## config.mk

```make
export PLATFORM = ihp-sg13g2
export DESIGN_NAME = mips_mc_controller
export DESIGN_NICKNAME = d
export VERILOG_FILES = /design/src/rtl/mips_pkg.sv /design/src/rtl/mips_alu_decoder.sv /design/src/rtl/mips_mc_controller.sv
export SDC_FILE = /design/constraint.sdc
export NUM_CORES = 1
export LEC_CHECK = 0
export BUFFER_PORTS_ARGS = -buffer_cell sg13g2_buf_2
export CORE_AREA = 18 18 81 84
export CTS_CLUSTER_SIZE = 7
export DETAILED_ROUTE_END_ITERATION = 8
export DIE_AREA = 0 0 99 102
export PLACE_DENSITY_LB_ADDON = 0.08
export SYNTH_ARGS = -nofsm -noshare
export SYNTH_HDL_FRONTEND = slang
export SYNTH_SLANG_ARGS = --single-unit
```

## constraint.sdc

```tcl
create_clock -name i_clk -period 1.13 [get_ports i_clk]
set_input_delay 0 -clock i_clk [delete_from_list [all_inputs] [get_ports i_clk]]
set_output_delay 0 -clock i_clk [all_outputs]
set_load 0.01 [all_outputs]
```

## src/rtl/mips_pkg.sv

```systemverilog
// Shared definitions for the multicycle MIPS control path: opcodes, functs,
// ALU operation encodings and the controller state type.
package mips_pkg;

    localparam logic [5:0] OP_RTYPE = 6'b000000;
    localparam logic [5:0] OP_LW    = 6'b100011;
    localparam logic [5:0] OP_SW    = 6'b101011;
    localparam logic [5:0] OP_BEQ   = 6'b000100;
    localparam logic [5:0] OP_ADDI  = 6'b001000;
    localparam logic [5:0] OP_J     = 6'b000010;

    localparam logic [5:0] FN_ADD = 6'b100000;
    localparam logic [5:0] FN_SUB = 6'b100010;
    localparam logic [5:0] FN_AND = 6'b100100;
    localparam logic [5:0] FN_OR  = 6'b100101;
    localparam logic [5:0] FN_SLT = 6'b101010;

    localparam logic [2:0] ALU_ADD = 3'b010;
    localparam logic [2:0] ALU_SUB = 3'b110;
    localparam logic [2:0] ALU_AND = 3'b000;
    localparam logic [2:0] ALU_OR  = 3'b001;
    localparam logic [2:0] ALU_SLT = 3'b111;

    typedef enum logic [3:0] {
        ST_FETCH    = 4'd0,
        ST_DECODE   = 4'd1,
        ST_MEMADR   = 4'd2,
        ST_MEMREAD  = 4'd3,
        ST_MEMWB    = 4'd4,
        ST_MEMWRITE = 4'd5,
        ST_EXECUTE  = 4'd6,
        ST_ALUWB    = 4'd7,
        ST_BRANCH   = 4'd8,
        ST_ADDIEXEC = 4'd9,
        ST_ADDIWB   = 4'd10,
        ST_JUMP     = 4'd11
    } state_e;

endpackage

```

## src/rtl/mips_alu_decoder.sv

```systemverilog
// R-type funct decoder: maps the funct field to an ALU operation and flags
// whether the funct is one the core implements.
module mips_alu_decoder
    import mips_pkg::*;
(
    input  logic [5:0] i_Funct,
    output logic [2:0] o_ALUControl,
    output logic       o_funct_valid
);

    always_comb begin
        o_ALUControl  = ALU_ADD;
        o_funct_valid = 1'b1;
        case (i_Funct)
            FN_ADD:  o_ALUControl = ALU_ADD;
            FN_SUB:  o_ALUControl = ALU_SUB;
            FN_AND:  o_ALUControl = ALU_AND;
            FN_OR:   o_ALUControl = ALU_OR;
            FN_SLT:  o_ALUControl = ALU_SLT;
            default: o_funct_valid = 1'b0;
        endcase
    end

endmodule

```

## src/rtl/mips_mc_controller.sv

```systemverilog
// Multicycle MIPS control unit: Moore FSM sequencing fetch, decode, execute,
// memory and writeback steps, driving every datapath enable and mux select.
module mips_mc_controller
    import mips_pkg::*;
(
    input  logic       i_clk,
    input  logic       i_rst,
    input  logic [5:0] i_Op,
    input  logic [5:0] i_Funct,
    input  logic       i_zero_flag,
    input  logic       i_MemReady,
    output logic       o_IorD,
    output logic       o_MemWrite,
    output logic       o_IRWrite,
    output logic       o_PCEn,
    output logic [1:0] o_PCSrc,
    output logic       o_RegDst,
    output logic       o_MemtoReg,
    output logic       o_RegWrite,
    output logic       o_ALUSrcA,
    output logic [1:0] o_ALUSrcB,
    output logic [2:0] o_ALUControl
);

    state_e     state_q, state_d;
    logic [2:0] dec_alu;
    logic       dec_valid;

    mips_alu_decoder u_alu_dec (
        .i_Funct       (i_Funct),
        .o_ALUControl  (dec_alu),
        .o_funct_valid (dec_valid)
    );

    always_comb begin
        state_d = state_q;
        case (state_q)
            ST_FETCH:    if (i_MemReady) state_d = ST_DECODE;
            ST_DECODE: begin
                case (i_Op)
                    OP_LW, OP_SW: state_d = ST_MEMADR;
                    OP_RTYPE:     state_d = ST_EXECUTE;
                    OP_BEQ:       state_d = ST_BRANCH;
                    OP_ADDI:      state_d = ST_ADDIEXEC;
                    OP_J:         state_d = ST_JUMP;
                    default:      state_d = ST_FETCH;
                endcase
            end
            ST_MEMADR:   state_d = (i_Op == OP_LW) ? ST_MEMREAD : ST_MEMWRITE;
            ST_MEMREAD:  if (i_MemReady) state_d = ST_MEMWB;
            ST_MEMWRITE: if (i_MemReady) state_d = ST_FETCH;
            ST_EXECUTE:  state_d = dec_valid ? ST_ALUWB : ST_FETCH;
            ST_ADDIEXEC: state_d = ST_ADDIWB;
            default:     state_d = ST_FETCH;
        endcase
    end

    always_ff @(posedge i_clk) begin
        if (i_rst) state_q <= ST_FETCH;
        else       state_q <= state_d;
    end

    // Reset gates every output so a strobe cannot fire mid-instruction.
    always_comb begin
        o_IorD       = 1'b0;
        o_MemWrite   = 1'b0;
        o_IRWrite    = 1'b0;
        o_PCEn       = 1'b0;
        o_PCSrc      = 2'b00;
        o_RegDst     = 1'b0;
        o_MemtoReg   = 1'b0;
        o_RegWrite   = 1'b0;
        o_ALUSrcA    = 1'b0;
        o_ALUSrcB    = 2'b00;
        o_ALUControl = ALU_ADD;
        if (!i_rst) begin
            case (state_q)
                ST_FETCH: begin
                    o_ALUSrcB = 2'b01;
                    o_IRWrite = i_MemReady;
                    o_PCEn    = i_MemReady;
                end
                ST_DECODE:   o_ALUSrcB = 2'b11;
                ST_MEMADR: begin
                    o_ALUSrcA = 1'b1;
                    o_ALUSrcB = 2'b10;
                end
                ST_MEMREAD:  o_IorD = 1'b1;
                ST_MEMWB: begin
                    o_MemtoReg = 1'b1;
                    o_RegWrite = 1'b1;
                end
                ST_MEMWRITE: begin
                    o_IorD     = 1'b1;
                    o_MemWrite = 1'b1;
                end
                ST_EXECUTE: begin
                    o_ALUSrcA    = 1'b1;
                    o_ALUControl = dec_alu;
                end
                ST_ALUWB: begin
                    o_RegDst   = 1'b1;
                    o_RegWrite = 1'b1;
                end
                ST_BRANCH: begin
                    o_ALUSrcA    = 1'b1;
                    o_ALUControl = ALU_SUB;
                    o_PCSrc      = 2'b01;
                    o_PCEn       = i_zero_flag;
                end
                ST_ADDIEXEC: begin
                    o_ALUSrcA = 1'b1;
                    o_ALUSrcB = 2'b10;
                end
                ST_ADDIWB:   o_RegWrite = 1'b1;
                ST_JUMP: begin
                    o_PCSrc = 2'b10;
                    o_PCEn  = 1'b1;
                end
                default: ;
            endcase
        end
    end

endmodule

```

==> flow_metrics.env <==
export IMPL_synth_cell_type_count=32
export IMPL_relSlewSlack_pct=93.74
export IMPL_status="complete, no violations"
export IMPL_grt_max_degree=9
export IMPL_syn_area_sq_um=1159
export IMPL_cp_cell_sequence="buf_1 -> or2_2 -> nor3_1 -> and3_1 -> buf_2"
export IMPL_fin_tns_setup_ns=0
export IMPL_synth_compound_area_share_pct=15.96
export IMPL_yosysTopAreaCell="dfrbpq_1"
export IMPL_ys_seq_area_share_pct=16.90
export IMPL_netlist_instances=92
export IMPL_slew_viol_final=0
export IMPL_setup_ws_ns=0.09173
export IMPL_die_area_sq_um=10100
export IMPL_maxCapViolCount=0
export IMPL_grt_pass1_wl_um=4658
export IMPL_worst_ir_drop_vdd_v=0.004467
export IMPL_synth_comb_area_leader="simple AND/OR/NAND/NOR gates"
export IMPL_synthTopCellsByCount="11 x nor2_1, 8 x a21oi_1, 7 x nand2_1, 7 x nand2b_1, 6 x nor3_1"
export IMPL_rows=17
export IMPL_post_place_ws_ns=0.07822
export IMPL_fin_worst_skew_ns=0.002896
export IMPL_slowest_stage="dfrbpq_1"
export IMPL_drt_wirelength_per_cell_um=22.23
export IMPL_dp_hpwl_um=2488
export IMPL_drive_gt1_share_pct=34.09
export IMPL_die_width_um=99
export IMPL_worstMarginPinSlew_ns=0.1569
export IMPL_grt_usage_pct=4.130
export IMPL_top_regs="state_q (4)"
export IMPL_p_per_area_nw_per_um2=638.9
export IMPL_antenna_found_initial=0
export IMPL_htreeDepth=1
export IMPL_worstSetupEndpointType="primary output"
export IMPL_synth_most_common_cell="nor2_1"
export IMPL_fin_util_pct=35.20
export IMPL_synth_xor_area_share_pct=5.008
export IMPL_period_minus_slack_ns=1.038
export IMPL_cts_sinks=4
export IMPL_via_per_inst=5.583
export IMPL_path_class="reg2out"
export IMPL_cts_tree="done"
export IMPL_dp_cells=128
export IMPL_leakage_uw=0.1633
export IMPL_grt_setup_unrepaired="false"
export IMPL_largest_reg_flops=4
export IMPL_cts_root_buffer="buf_2"
export IMPL_via_count=737
export IMPL_avgSynthCellArea_sq_um=12.60
export IMPL_finalHoldViolations=0
export IMPL_whs_ns=0.1458
export IMPL_clk_pin_slew_ns=0.03
export IMPL_cp_max_fo=7
export IMPL_first_global_vias=785
export IMPL_setup_viol=0
export IMPL_taps=0
export IMPL_drtPass1Iterations=4
export IMPL_nets=150
export IMPL_instances_no_fill=132
export IMPL_ys_top_cells_by_area="dfrbpq_1 17%, buf_16 7.8%, nor2_1 6.9%, a21oi_1 6.3%, nand2b_1 5.5%"
export IMPL_fmax_ghz=0.9631
export IMPL_die_h_um=102
export IMPL_synth_area_mux_share_pct=3.130
export IMPL_n_antenna_cell=0
export IMPL_gp_congestion=0.4785
export IMPL_regMostFlops="state_q"
export IMPL_cpPeakStageDelay_ns=0.24
export IMPL_fin_crit_sh_pct=91.88
export IMPL_clock_latency_ns=0.14
export IMPL_dr_first_iter_drc_count=47
export IMPL_cp_start_kind="flop"
export IMPL_ys_ff_latch=4
export IMPL_final_antenna_net_count=0
export IMPL_drt_wl_total_um=2935
export IMPL_initial_utilization_pct=28.91
export IMPL_synth_flop_cell="dfrbpq_1"
export IMPL_core_area_sq_um=4010
export IMPL_yosysTopAreaCellShare_pct=16.90
export IMPL_hp_class="in2reg"
export IMPL_cp_required_ns=1.13
export IMPL_critPathBufInv=2
export IMPL_io_pins=31
export IMPL_critPathTopFamily="simple AND/OR/NAND/NOR gates"
export IMPL_fanout_violations=0
export IMPL_cts_buffers=3
export IMPL_portBuffers=30
export IMPL_route_detailed_drc=0
export IMPL_ctsLongestPathBuffers=2
export IMPL_fillers=295
export IMPL_yosysWarnings=1
export IMPL_area_growth_pct=21.75
export IMPL_synthSimpleGateAreaFrac_pct=43.04
export IMPL_critPathArrivalTime_ns=1.04
export IMPL_grt_overflow=0
## cells by family (layout without fill, tap and decap cells)
kind of cell / count (synthesis) / count (layout)
simple gates: 53 / 53
compound gates: 17 / 17
buf+inv: 11 / 48
xor+xnor: 4 / 4
flops: 4 / 4
mux: 2 / 2
other cells: 1 / 4
## layout make-up
cell class / instances / area, sq um / share of cell area, %
multi-input combinational: 76 / 778.4 / 55.14
timing repair buffer: 39 / 339.3 / 24.04
sequential: 4 / 197.8 / 14.01
inverter: 6 / 39.92 / 2.828
tie: 4 / 29.03 / 2.057
clock buffer: 3 / 27.22 / 1.928
## power by group
part | internal, uW | switching, uW | total [uW]
clock | 51.8 | 36.7 | 88.6
combinational | 236 | 264 | 500
sequential | 254 | 60.0 | 314
total | 541 | 360 | 902
## cell usage in the layout (no fill, tap or decap), drive strengths merged, types with 6 or more instances in the layout
cell / n
nor2: 12
inv: 6
nand2: 7
buf: 42
nand2b: 7
nor3: 8
a21oi: 9
## metal layers
metal	up-vias	track usage, %	wire length, um
Metal1	397	-	-
Metal2	334	10.58	1690
Metal3	6	6.355	1231
Metal4	0	0	12
Metal5	-	0	0
## metrics by stage
step / cell area [sq um] / power [uW]
CTS: 1403 / 907.2
global route: 1412 / 972.7
finish: 1412 / 901.9
detailed placement: 1375 / 815.5
floorplan: 1181 / 766.4
global placement: 1375 / 816.2
## timing repair
action	4_1_cts	5_1_grt
endpoints found under the setup margin	0	3
hold buffers	0	0
gates resized for setup	0	1
setup buffers	0	1
## path summary, 6_finish.rpt
kind                            from                 endpoint  slack, ns  cells after the start
min reg2reg  state_q[3]$_SDFFE_PP0P_  state_q[3]$_SDFFE_PP0P_       0.37                      2
min                       i_MemReady  state_q[1]$_SDFFE_PP0P_       0.15                      4
max          state_q[2]$_SDFFE_PP0P_                o_IRWrite       0.09                      5
max reg2reg  state_q[2]$_SDFFE_PP0P_  state_q[2]$_SDFFE_PP0P_       0.14                      4
## tightest hold or removal path: cells and delay by family
family,cells,cell delay (ns)
simple gates,1,0.06
buf+inv,1,0.07
compound gates,2,0.12
(Power assumes the default switching activity.)
